## config.mk

```make
export PLATFORM = ihp-sg13g2
export DESIGN_NAME = lif_spike_monitor
export DESIGN_NICKNAME = d
export VERILOG_FILES = /design/src/rtl/lif_mon_pkg.sv /design/src/rtl/lif_sat_counter.sv /design/src/rtl/lif_spike_monitor.sv
export SDC_FILE = /design/constraint.sdc
export NUM_CORES = 1
export LEC_CHECK = 0
export ABC_AREA = 1
export BUFFER_PORTS_ARGS = -buffer_cell sg13g2_buf_4
export CORE_ASPECT_RATIO = 1.75
export CORE_MARGIN = 20
export CORE_UTILIZATION = 50
export DETAILED_ROUTE_END_ITERATION = 7
export PLACE_DENSITY = 0.73
export SLEW_MARGIN = 10
export SYNTH_ARGS = -nofsm -noshare
export SYNTH_HDL_FRONTEND = slang
export SYNTH_SLANG_ARGS = --single-unit
```

## constraint.sdc

```tcl
create_clock -name clk -period 1.65 [get_ports clk]
set_input_delay 0.0825 -clock clk [delete_from_list [all_inputs] [get_ports clk]]
set_output_delay 0.0825 -clock clk [all_outputs]
set_load 0.02 [all_outputs]
```

## src/rtl/lif_mon_pkg.sv

```systemverilog
// Shared types and constants for the LIF spike-rate monitor.
// Optional peak tracking in the top is enabled by LIF_MON_PEAK_EN.
package lif_mon_pkg;

   localparam int LIF_CNT_W = 8;

   localparam logic [LIF_CNT_W-1:0] LIF_SAT_MAX = '1;

   typedef struct packed {
      logic [LIF_CNT_W-1:0] count;
      logic [LIF_CNT_W-1:0] isi;
      logic [LIF_CNT_W-1:0] peak;
   } lif_snap_t;

   function automatic logic [LIF_CNT_W-1:0] lif_sat_add1(
      input logic [LIF_CNT_W-1:0] v,
      input logic                 inc
   );
      return (inc && v != LIF_SAT_MAX) ? v + 1'b1 : v;
   endfunction

endpackage

```

## src/rtl/lif_sat_counter.sv

```systemverilog
// Saturating up-counter with clear and load; clear wins over load,
// load wins over increment.
module lif_sat_counter
   import lif_mon_pkg::*;
#(
   parameter int W = LIF_CNT_W
) (
   input  logic         clk,
   input  logic         rst_n,
   input  logic         clr_i,
   input  logic         load_i,
   input  logic [W-1:0] load_val_i,
   input  logic         inc_i,
   output logic [W-1:0] cnt_o
);

   localparam logic [W-1:0] MAX = '1;

   logic [W-1:0] cnt_q, cnt_d;

   always_comb begin
      cnt_d = cnt_q;
      if (clr_i) begin
         cnt_d = '0;
      end else if (load_i) begin
         cnt_d = load_val_i;
      end else if (inc_i && cnt_q != MAX) begin
         cnt_d = cnt_q + 1'b1;
      end
   end

   always_ff @(posedge clk) begin
      if (!rst_n) begin
         cnt_q <= '0;
      end else begin
         cnt_q <= cnt_d;
      end
   end

   assign cnt_o = cnt_q;

endmodule

```

## src/rtl/lif_spike_monitor.sv

```systemverilog
// Windowed spike-rate / ISI readout with a valid/ready snapshot.
// Define LIF_MON_PEAK_EN to track the peak membrane value per window.
module lif_spike_monitor
   import lif_mon_pkg::*;
#(
   parameter int WINDOW = 256,
   parameter int CNT_W  = LIF_CNT_W
) (
   input  logic             clk,
   input  logic             rst_n,
   input  logic             ena,
   input  logic             spike,
   input  logic [7:0]       state,
   output logic             win_valid,
   input  logic             win_ready,
   output logic [CNT_W-1:0] win_count,
   output logic [CNT_W-1:0] win_isi,
   output logic [CNT_W-1:0] win_peak,
   output logic             overrun
);

   localparam int WCNT_W = (WINDOW > 1) ? $clog2(WINDOW) : 1;
   localparam logic [WCNT_W-1:0] WLAST = WCNT_W'(WINDOW - 1);
   localparam logic [CNT_W-1:0] SAT = '1;

   logic              spike_q;
   logic [WCNT_W-1:0] wcnt_q, wcnt_d;
   logic              seen_q;
   logic [CNT_W-1:0]  isi_last_q, isi_last_d;
   logic              win_valid_q, win_valid_d;
   logic [CNT_W-1:0]  win_count_q, win_isi_q, win_peak_q;
   logic              overrun_q;

   logic              spk_edge;
   logic              close_w;
   logic              load_w;
   logic [CNT_W-1:0]  acc_w;
   logic [CNT_W-1:0]  isi_cnt_w;
   logic [CNT_W-1:0]  count_w;
   logic [CNT_W-1:0]  peak_fit;

   assign spk_edge = spike & ~spike_q & ena;
   assign close_w  = ena && (wcnt_q == WLAST);
   assign load_w   = close_w && (!win_valid_q || win_ready);

   lif_sat_counter #(.W(CNT_W)) u_acc (
      .clk        (clk),
      .rst_n      (rst_n),
      .clr_i      (close_w),
      .load_i     (1'b0),
      .load_val_i ('0),
      .inc_i      (spk_edge),
      .cnt_o      (acc_w)
   );

   lif_sat_counter #(.W(CNT_W)) u_isi (
      .clk        (clk),
      .rst_n      (rst_n),
      .clr_i      (1'b0),
      .load_i     (spk_edge),
      .load_val_i (CNT_W'(1)),
      .inc_i      (ena),
      .cnt_o      (isi_cnt_w)
   );

   // The closing window owns an edge that lands on its last cycle.
   assign count_w = (spk_edge && acc_w != SAT) ? acc_w + 1'b1 : acc_w;

   // The first edge only starts the interval; it has no ISI to report.
   assign isi_last_d = (spk_edge && seen_q) ? isi_cnt_w : isi_last_q;

   always_comb begin
      wcnt_d = wcnt_q;
      if (ena) begin
         wcnt_d = close_w ? '0 : wcnt_q + 1'b1;
      end
   end

   always_comb begin
      win_valid_d = win_valid_q;
      if (load_w) begin
         win_valid_d = 1'b1;
      end else if (win_valid_q && win_ready) begin
         win_valid_d = 1'b0;
      end
   end

`ifdef LIF_MON_PEAK_EN
   logic [7:0]  peak_q;
   logic [7:0]  peak_cur;
   logic [31:0] pk32;
   logic [31:0] max32;

   assign peak_cur = (ena && state > peak_q) ? state : peak_q;
   assign pk32     = 32'(peak_cur);
   assign max32    = 32'(SAT);
   assign peak_fit = CNT_W'((pk32 > max32) ? max32 : pk32);

   always_ff @(posedge clk) begin
      if (!rst_n) begin
         peak_q <= '0;
      end else begin
         peak_q <= close_w ? 8'd0 : peak_cur;
      end
   end
`else
   logic unused_state;
   assign unused_state = ^state;
   assign peak_fit     = '0;
`endif

   always_ff @(posedge clk) begin
      if (!rst_n) begin
         spike_q     <= 1'b0;
         wcnt_q      <= '0;
         seen_q      <= 1'b0;
         isi_last_q  <= '0;
         win_valid_q <= 1'b0;
         win_count_q <= '0;
         win_isi_q   <= '0;
         win_peak_q  <= '0;
         overrun_q   <= 1'b0;
      end else begin
         spike_q     <= spike;
         wcnt_q      <= wcnt_d;
         seen_q      <= seen_q | spk_edge;
         isi_last_q  <= isi_last_d;
         win_valid_q <= win_valid_d;
         if (load_w) begin
            win_count_q <= count_w;
            win_isi_q   <= isi_last_d;
            win_peak_q  <= peak_fit;
         end
         if (close_w && !load_w) begin
            overrun_q <= 1'b1;
         end
      end
   end

   assign win_valid = win_valid_q;
   assign win_count = win_count_q;
   assign win_isi   = win_isi_q;
   assign win_peak  = win_peak_q;
   assign overrun   = overrun_q;

endmodule

```

==> run metrics, run 1 <==
hold endpoint=win_count[0]; Metal2 WL=4.38 mm; most frequent CP cell=nor2_1; Yosys top cell area share=57.4%; Inst Count DP=345; CTS clk-pin slew, worst paths=0.05 ns; Cell Area, Synth=4440 µm²; ys flop type=dfrbpq_1; number of routed nets with antenna violations=0; Setup CP Type=reg2reg; I/O pin count=39; Worst path top cell family by delay=simple AND/OR/NAND/NOR gates; Finish-stage setup viols=0; Highest Signal Layer=Metal4; pins over their fanout limit=0; Slew Viols, Final=0; worst slew pin tran=0.224 ns; register-to-register setup slack=0.17 ns; Post-CTS Setup Bufs=0; HP Class=in2reg; Synth Warn #=1; die height=165 µm; min Tclk post-route=1.48 ns; synthesized area per cell=16.7 µm²; Post-synth top cells=dfrbpq_1, nor2_1, inv_1; # diodes=0; Synth Register Bits=52; later-pin clock latency in the skew report=0.23 ns; Achievable Freq=0.678 GHz; vias per cell=4.69; GRT Overall Usage=5.19%; pre-CTS WS=0.182 ns; Tcrit/Tclk final=89.4%; TNS Setup=0 ns; Mapped Cells=265; leading area contributor after synthesis=dfrbpq_1; Critical Path Start Type=register; vias=1685; vias in the first global route=1673; chip width=111 µm; CTS Buffer Depth=2; Critical Path Max Stage Delay=0.23 ns; RD Place Congestion=0.473; r2r endpoint=u_isi.cnt_o[4]; fin cells=359; Worst EP required=1.75 ns; row count=32; Core Box Area=8590 µm²; post-DP HPWL=5.25 mm; hold path cells=3; Crit path buffers/inverters=1; maxcap violations=0; first-pass GRT wire length=10.3 mm; Peak supply drop=3.44 mV; share of layout cells above drive strength 1=16.4%; CTS Root Cell=buf_4; Metal4 routed WL=63 µm; initial antenna violation count=0; global route overflow=0; Seq/Total Area, Yosys=57.4%; worst hold start=rst_n; Final Hold Viols=0; pwr dens=428 nW/µm²; Layout area overhead=19.4%; CTS buffer count=9; CTS tree=done; Pre-Repair DR Iteration Count=4; Die ar.=18300 µm²; CP Capture Type=register; drt wl/cell=18.1 µm; CP max FO=6; clock skew=0.00497 ns; final worst setup slack=0.175 ns; Synth area leaders=dfrbpq_1, nor2_1, nor3_2; total power=0.00227 W; H-tree lvl count=3; final wirelength=6.51 mm; WP data arrival=1.57 ns; WL Metal3=2.07 mm; CTS Sinks=52; unrepaired setup endpoints after global routing=no; cells along the critical path=nand3_1, nor2_1, nand3_1, nor2_1, a21oi_2, inv_1, nor2_1, nor3_1; DRC=0; P_leak=224 nW; Reg2Reg Depth=8; nets=370; Tapcell Cnt=0; Initial Utilization=51.6%; highest-delay cell along the critical path=dfrbpq_1; DRT iter0 DRCs=54; FF-to-FF Start=u_isi.cnt_o[0]; outcome=completed; relative slew slack=91.1%; Port Buffers=22; largest net degree at the start of global routing=9; post-synthesis cell type count=26
-- worst reg2reg max path, delay by kind of cell (launching register included) --
family          cells  stage delay (ns)
flops               1             0.23
buf+inv             1             0.13
simple gates        6             0.81
compound gates      1             0.16
-- through the flow --
stage / utilization [%] / hold WS [ns] / instance area [µm²]
3_5_place_dp: 59.7 / 0.233 / 5130
2_1_floorplan: - / 0.162 / 4860
4_1_cts: 61.7 / 0.0107 / 5300
3_3_place_gp: 59.7 / 0.236 / 5130
6_report: 61.7 / 0.0238 / 5300
5_1_grt: 61.7 / 0.000360 / 5300
-- power breakdown --
| part | total, W | switching [W] | internal [W] |
|---|---|---|---|
| sequential | 0.00172 | 0.00000668 | 0.00172 |
| clock | 0.000469 | 0.000260 | 0.000208 |
| combinational | 0.0000747 | 0.0000551 | 0.0000196 |
| total | 0.00227 | 0.000322 | 0.00194 |
-- worst max path at each step --
| stage | to | cells after the start | slack (ns) | startpoint |
|---|---|---|---|---|
| 6_report | u_isi.cnt_o[4] | 8 | 0.17 | u_isi.cnt_o[0] |
| 5_1_grt | win_count[6] | 11 | 0.01 | wcnt_q[0] |
| 4_1_cts | win_count[6] | 11 | 0.16 | wcnt_q[0] |
| 3_5_place_dp | win_count[1] | 10 | 0.18 | wcnt_q[0] |
| 3_3_place_gp | win_count[4] | 10 | 0.24 | wcnt_q[0] |
| 2_1_floorplan | win_isi[5] | 9 | 0.42 | wcnt_q[0] |
-- cell families after synthesis --
family	count (synthesis)	synth area share, %
AO/OA/AOI/OAI	39	9.08
XOR/XNOR	5	1.64
buffers and inverters	47	7.61
flip-flops	52	57.4
other	2	0.327
AND/OR/NAND/NOR	120	23.9
-- flip-flops by register name, indices dropped and copies added, names as in the netlist --
name,count
isi_last_q,8
u_acc.cnt_o,8
u_isi.cnt_o,8
wcnt_q,8
win_count,8
win_isi,8
overrun,1
seen_q,1
spike_q,1
win_valid,1
-- cell type report --
type / instances / area [µm²]
clock buffers: 9 / 131
clock inverters: 4 / 21.8
fillers: 479 / 3290
inverters: 31 / 171
multi-input cells: 164 / 1540
flip-flops and latches: 52 / 2550
tie cells: 60 / 435
repair buffers: 39 / 455
-- layout by cell type (no fill, tap or decap), types with 2 or more instances in the layout --
cell type | synthesis | routed
nor2_1 | 52 | 52
and2_1 | 10 | 10
o21ai_1 | 14 | 14
tiehi | 1 | 52
nor2b_2 | 2 | 2
nor2b_1 | 5 | 5
buf_1 | 12 | 14
a21oi_1 | 16 | 16
xnor2_1 | 4 | 4
buf_2 | 1 | 2
inv_1 | 30 | 34
buf_4 | 0 | 31
nor2_2 | 3 | 3
dfrbpq_1 | 52 | 52
nand2_1 | 16 | 16
nor3_1 | 10 | 10
a21oi_2 | 8 | 8
nand2b_1 | 2 | 2
nor3_2 | 11 | 11
tielo | 1 | 8
nand3_1 | 7 | 7
-- timing repair --
action                                 CTS  global route
hold buffers                             1             0
endpoints found under the hold margin    1             0
resized for setup                        0             0
-- routing by layer --
metal	global-route usage, %	vias to the layer above
Metal5	0	-
Metal4	0	0
Metal3	5.94	14
Metal2	16.3	671
Metal1	-	1000
Power figures use the tool's default switching activity.
==> run 2: changes to the inputs <==
--- a/config.mk
+++ b/config.mk
@@ -5,7 +5,6 @@
 export SDC_FILE = /design/constraint.sdc
 export NUM_CORES = 1
 export LEC_CHECK = 0
-export ABC_AREA = 1
 export BUFFER_PORTS_ARGS = -buffer_cell sg13g2_buf_4
 export CORE_ASPECT_RATIO = 1.75
 export CORE_MARGIN = 20
==> run metrics, run 2 <==
outcome=completed; most frequent CP cell=o21ai_1; most frequent cells in the layout=dfrbpq_1, tiehi, buf_4; ys flop type=dfrbpq_1; Peak supply drop=2.53 mV (-26%); Synth area leaders=dfrbpq_1, mux2_1, and2_1; CTS clk-pin slew, worst paths=0.05 ns (about the same); Initial Utilization=51.3% (-0.29 points); Synth Warn #=1 (unchanged); Cell Area, Synth=4380 µm² (-1.2%); CTS buffer count=9 (unchanged); cells along the critical path=dlygate4sd3_1, buf_4, nand3b_1, buf_1, nor2_1, nand4_1, o21ai_1, o21ai_1; pins over their fanout limit=0 (unchanged); CTS Root Cell=buf_4; initial antenna violation count=0 (unchanged); Final Cell Area=5260 µm² (-0.75%); largest net degree at the start of global routing=9 (unchanged); most common cell in the netlist=dfrbpq_1; DRT iter0 DRCs=61 (+13%); Slew Viols, Final=0 (unchanged); Inst Count DP=319 (-7.5%); Core Box Area=8530 µm² (-0.68%); TNS Setup=0 ns (unchanged); share of layout cells above drive strength 1=10.5% (-6.0 points); I/O pin count=39 (unchanged); global route overflow=0 (unchanged); clock skew=0.00688 ns (+0.00191 ns); Yosys top cell area share=58.1% (+0.71 points); GRT Overall Usage=5.45% (+0.26 points); unrepaired setup endpoints after global routing=no; final wirelength=6.52 mm (+0.15%); Mapped Cells=242 (-8.7%); first-pass GRT wire length=10.7 mm (+3.6%); leading area contributor after synthesis=dfrbpq_1; Placement Cell Area=5070 µm² (-1.1%); Die ar.=18100 µm² (-0.86%); CTS tree=done; Setup CP Type=in2reg; # diodes=0 (unchanged); relative slew slack=88.2% (-2.9 points); min Tclk post-route=1.35 ns (-0.122 ns); highest-delay cell along the critical path=dlygate4sd3_1; Post-synth top cells=dfrbpq_1, nor2_1, and2_1; row count=32 (unchanged); Final Hold Viols=0 (unchanged); Synth Register Bits=52 (unchanged); CTS Sinks=52 (unchanged); CP max FO=6 (unchanged); Tcrit/Tclk final=82.0% (-7.4 points); fin cells=334 (-7.0%); Tapcell Cnt=0 (unchanged); CTS Buffer Depth=2 (unchanged); Finish-stage setup viols=0 (unchanged); post-synthesis cell type count=31 (+19%); number of routed nets with antenna violations=0 (unchanged); H-tree lvl count=3 (unchanged); drt wl/cell=19.5 µm (+7.7%); chip width=111 µm (-0.40%); DRC=0 (unchanged); Pre-Repair DR Iteration Count=4 (unchanged); HP Class=in2reg; CP Capture Type=register; nets=345 (-6.8%); vias=1685 (unchanged); synthesized area per cell=18.1 µm² (+8.2%); RD Place Congestion=0.480 (+1.5%); Layout area overhead=20.0%; Seq/Total Area, Yosys=58.1% (+0.71 points); Worst EP required=1.76 ns (about the same); WP data arrival=1.47 ns (-0.10 ns); maxcap violations=0 (unchanged); pwr dens=431 nW/µm² (+0.80%); worst slew pin tran=0.297 ns (+0.0730 ns); Achievable Freq=0.739 GHz (+9.1%); P_leak=223 nW (-0.37%); post-DP HPWL=5.17 mm (-1.4%); Critical Path Start Type=primary input; vias per cell=5.04 (+7.5%); vias in the first global route=1742 (+4.1%); Port Buffers=22 (unchanged); die height=164 µm (-0.46%); later-pin clock latency in the skew report=0.23 ns (about the same); Critical Path Max Stage Delay=0.35 ns (+0.12 ns)
[run 2: cell count changes after synthesis, moves of 10 or more]
cell,delta
and2_1,+10
inv_1,-22
mux2_1,+12
nand2b_1,+12
nor2_1,-27
nor3_2,-11
[run 2: metal layers]
| metal | part of all wire [%] | vias up | wire [µm] | global-route usage (%) |
|---|---|---|---|---|
| Metal1 | - | 957 | - | - |
| Metal3 | 35 | 25 | 2260 | 6.72 |
| Metal2 | 62 | 703 | 4070 | 16.5 |
| Metal5 | 0 | - | 0 | 0 |
| Metal4 | 2.8 | 0 | 184 | 0 |
[run 2: cell type report]
class	instances	area [µm²]
Timing Repair Buffer	36	439
Sequential cell	52	2550
Fill cell	464	3280
Multi-Input combinational cell	165	1640
Inverter	8	43.5
Tie cell	60	435
Clock inverter	4	21.8
Clock buffer	9	131
[run 2: kinds of logic (layout without fill, tap and decap cells)]
group                  count (synthesis)  in the layout  synth area share, %
multiplexers                          12             12                 4.97
flip-flops                            52             52                 58.1
AND/OR/NAND/NOR                      113            113                 22.7
XOR/XNOR                              11             11                 3.64
buffers and inverters                 23             57                 4.10
AO/OA/AOI/OAI                         29             29                 6.09
other                                  2             60                0.331
[run 2: report_power, final]
part	total (W)	internal (W)	switching [W]
clock network	0.000475	0.000208	0.000267
logic	0.0000697	0.0000209	0.0000488
registers	0.00172	0.00171	0.00000786
total	0.00227	0.00194	0.000323
[run 2: worst paths after layout]
check                from           end  depth (start not counted)  slack, ns
min             win_ready     win_valid                          3       0.12
max                 spike  win_count[3]                          8       0.30
min reg2reg  win_count[3]  win_count[3]                          2       0.30
max reg2reg     wcnt_q[1]  win_count[1]                          8       0.34
[run 2: timing repair]
action                    CTS  global route
hold buffers                1             1
resized for setup           0             0
hold endpoints to repair    1             1
setup buffers               0             0
[run 2: through the flow]
| stage | setup WS, ns | power, W | hold slack [ns] | utilization [%] |
|---|---|---|---|---|
| after global routing | 0.169 | 0.00233 | 0.114 | 61.6 |
| final | 0.297 | 0.00227 | 0.118 | 61.6 |
| after global placement | 0.371 | 0.00181 | 0.242 | 59.4 |
| after detailed placement | 0.323 | 0.00181 | 0.244 | 59.4 |
| after floorplan | 0.579 | 0.00180 | 0.169 | - |
| after CTS | 0.266 | 0.00228 | 0.00399 | 61.4 |
[run 2: critical path: cells and delay by family]
kind | cells | cell delay (ns)
buffers and inverters | 3 | 0.62
AOI/OAI and AO/OA | 2 | 0.16
and+or+nand+nor | 3 | 0.60
==> run 3: changes to the inputs <==
--- a/config.mk
+++ b/config.mk
@@ -10,7 +10,7 @@
 export CORE_MARGIN = 20
 export CORE_UTILIZATION = 50
 export DETAILED_ROUTE_END_ITERATION = 7
-export PLACE_DENSITY = 0.73
+export PLACE_DENSITY = 0.76
 export SLEW_MARGIN = 10
 export SYNTH_ARGS = -nofsm -noshare
 export SYNTH_HDL_FRONTEND = slang
==> constraint.sdc (replaced) <==
create_clock -name clk -period 1.17 [get_ports clk]
set_input_delay 0.0585 -clock clk [delete_from_list [all_inputs] [get_ports clk]]
set_output_delay 0.0585 -clock clk [all_outputs]
set_load 0.02 [all_outputs]
==> run metrics, run 3 (synthesized netlist as in run 2, its figures left out) <==
number of routed nets with antenna violations=0 (unchanged); row count=32 (unchanged); pwr dens=586 nW/µm² (+36%); CP max FO=7 (+1); Die ar.=18100 µm² (unchanged); Slew Viols, Final=0 (unchanged); relative slew slack=91.0% (+2.8 points); first-pass GRT wire length=10.9 mm (+1.8%); H-tree lvl count=3 (unchanged); initial antenna violation count=0 (unchanged); area of the multi-input gates=1670 µm² (+1.9%); Fillers=441 (-5.0%); Final Hold Viols=0 (unchanged); final wirelength=6.55 mm (+0.54%); Placement Cell Area=5190 µm² (+2.2%); Peak supply drop=4.87 mV (+92%); Worst EP required=1.27 ns (-0.49 ns); die height=164 µm (unchanged); WP data arrival=1.22 ns (-0.25 ns); most frequent cells in the layout=dfrbpq_1, tiehi, buf_4; CTS Root Cell=buf_4; nets=362 (+4.9%); post-DP HPWL=5.09 mm (-1.6%); clock skew=0.00467 ns (-0.00220 ns); CP Capture Type=register; DRT iter0 DRCs=86 (+41%); Critical Path Start Type=register; total power=0.00319 W (+41%); CTS buffer count=9 (unchanged); Achievable Freq=0.893 GHz; HP Class=in2reg; share of layout cells above drive strength 1=13.4% (+2.9 points); Sequential cell area=2550 µm² (unchanged); GRT Overall Usage=5.57% (+0.12 points); Tapcell Cnt=0 (unchanged); largest net degree at the start of global routing=9 (unchanged); unrepaired setup endpoints after global routing=yes; RD Place Congestion=0.498 (+3.6%); outcome=completed; chip width=111 µm (unchanged); hold path cells=3 (unchanged); maxcap violations=0 (unchanged); CTS tree=done; CTS Buffer Depth=2 (unchanged); pins over their fanout limit=0 (unchanged); global route overflow=0 (unchanged); P_leak=218 nW (-2.3%); vias per cell=4.99 (-1.1%); Metal2 WL=4.06 mm (about the same); Reg2Reg Depth=6 (-2); later-pin clock latency in the skew report=0.23 ns (about the same); # diodes=0 (unchanged); Finish-stage setup viols=0 (unchanged); worst slew pin tran=0.227 ns (-0.0703 ns); drt wl/cell=18.7 µm (-4.3%); Final Cell Area=5450 µm² (+3.6%); Metal4 routed WL=224 µm (+22%); min Tclk post-route=1.12 ns; Layout area overhead=24.3%; Port Buffers=22 (unchanged); Pre-Repair DR Iteration Count=4 (unchanged); DRC=0 (unchanged); Setup CP Type=reg2reg; vias in the first global route=1805 (+3.6%); Core Box Area=8530 µm² (unchanged); Initial Utilization=51.3% (unchanged); CTS Sinks=52 (unchanged); WL Metal3=2.22 mm (-1.9%); Tcrit/Tclk final=95.8%; vias=1752 (+4.0%); I/O pin count=39 (unchanged); CTS clk-pin slew, worst paths=0.05 ns (about the same)
run 3: cell types whose count changed in the layout (fill, tap and decap cells not counted), moves of 2 or more:
| cell | change |
|---|---|
| buf_2 | +5 |
| buf_1 | +10 |
| a21oi_1 | -2 |
| a21oi_2 | +2 |
run 3: through the flow:
step,TNS (ns),setup slack [ns],std cells,util (%),hold slack [ns]
floorplan,0,0.0994,300,-,0.145
global placement,0,0.0542,331,60.8,0.222
detailed placement,0,0.00938,331,60.8,0.227
CTS,0,0.0103,347,63.0,0.0223
global route,-0.182,-0.0276,351,63.8,0.0140
finish,0,0.0496,351,63.8,0.0404
run 3: final timing paths:
check	start	endpoint	slack, ns
worst min-delay path	ena	wcnt_q[0]	0.04
worst min register to register	win_count[4]	win_count[4]	0.30
worst max register to register	wcnt_q[1]	win_count[1]	0.05
worst max-delay path	wcnt_q[1]	win_count[1]	0.05
run 3: report_power, final:
| group | switching, W | internal (W) |
|---|---|---|
| Combinational | 0.0000722 | 0.0000335 |
| Sequential | 0.00000925 | 0.00242 |
| Clock | 0.000365 | 0.000294 |
run 3: timing repair:
action	CTS	global route
setup endpoints to repair	6	23
pin swaps	1	3
hold buffers	2	0
resized for setup	0	9
setup buffers	1	4
endpoints found under the hold margin	5	0
run 3: final cells by class:
class | count | share of cell area (%)
clock buffers | 9 | 2.40
clock inverters | 4 | 0.400
inverters | 8 | 0.800
multi-input cells | 165 | 30.7
flip-flops and latches | 52 | 46.8
tie cells | 60 | 8.00
repair buffers | 53 | 10.9
run 3: critical path, cell delays in order (launching register included):
cell and delay, ns:
dfrbpq_1 0.20, and4_2 0.21, and2_2 0.12, nand4_1 0.10
buf_4 0.13, or2_2 0.16, o21ai_1 0.09
run 3: layer usage:
metal | share of wire, % | vias up | track usage [%]
Metal5 | 0.64 | - | 0
Metal2 | 62 | 719 | 17.1
Metal4 | 3.4 | 3 | 0
Metal3 | 34 | 37 | 6.71
Metal1 | - | 993 | -
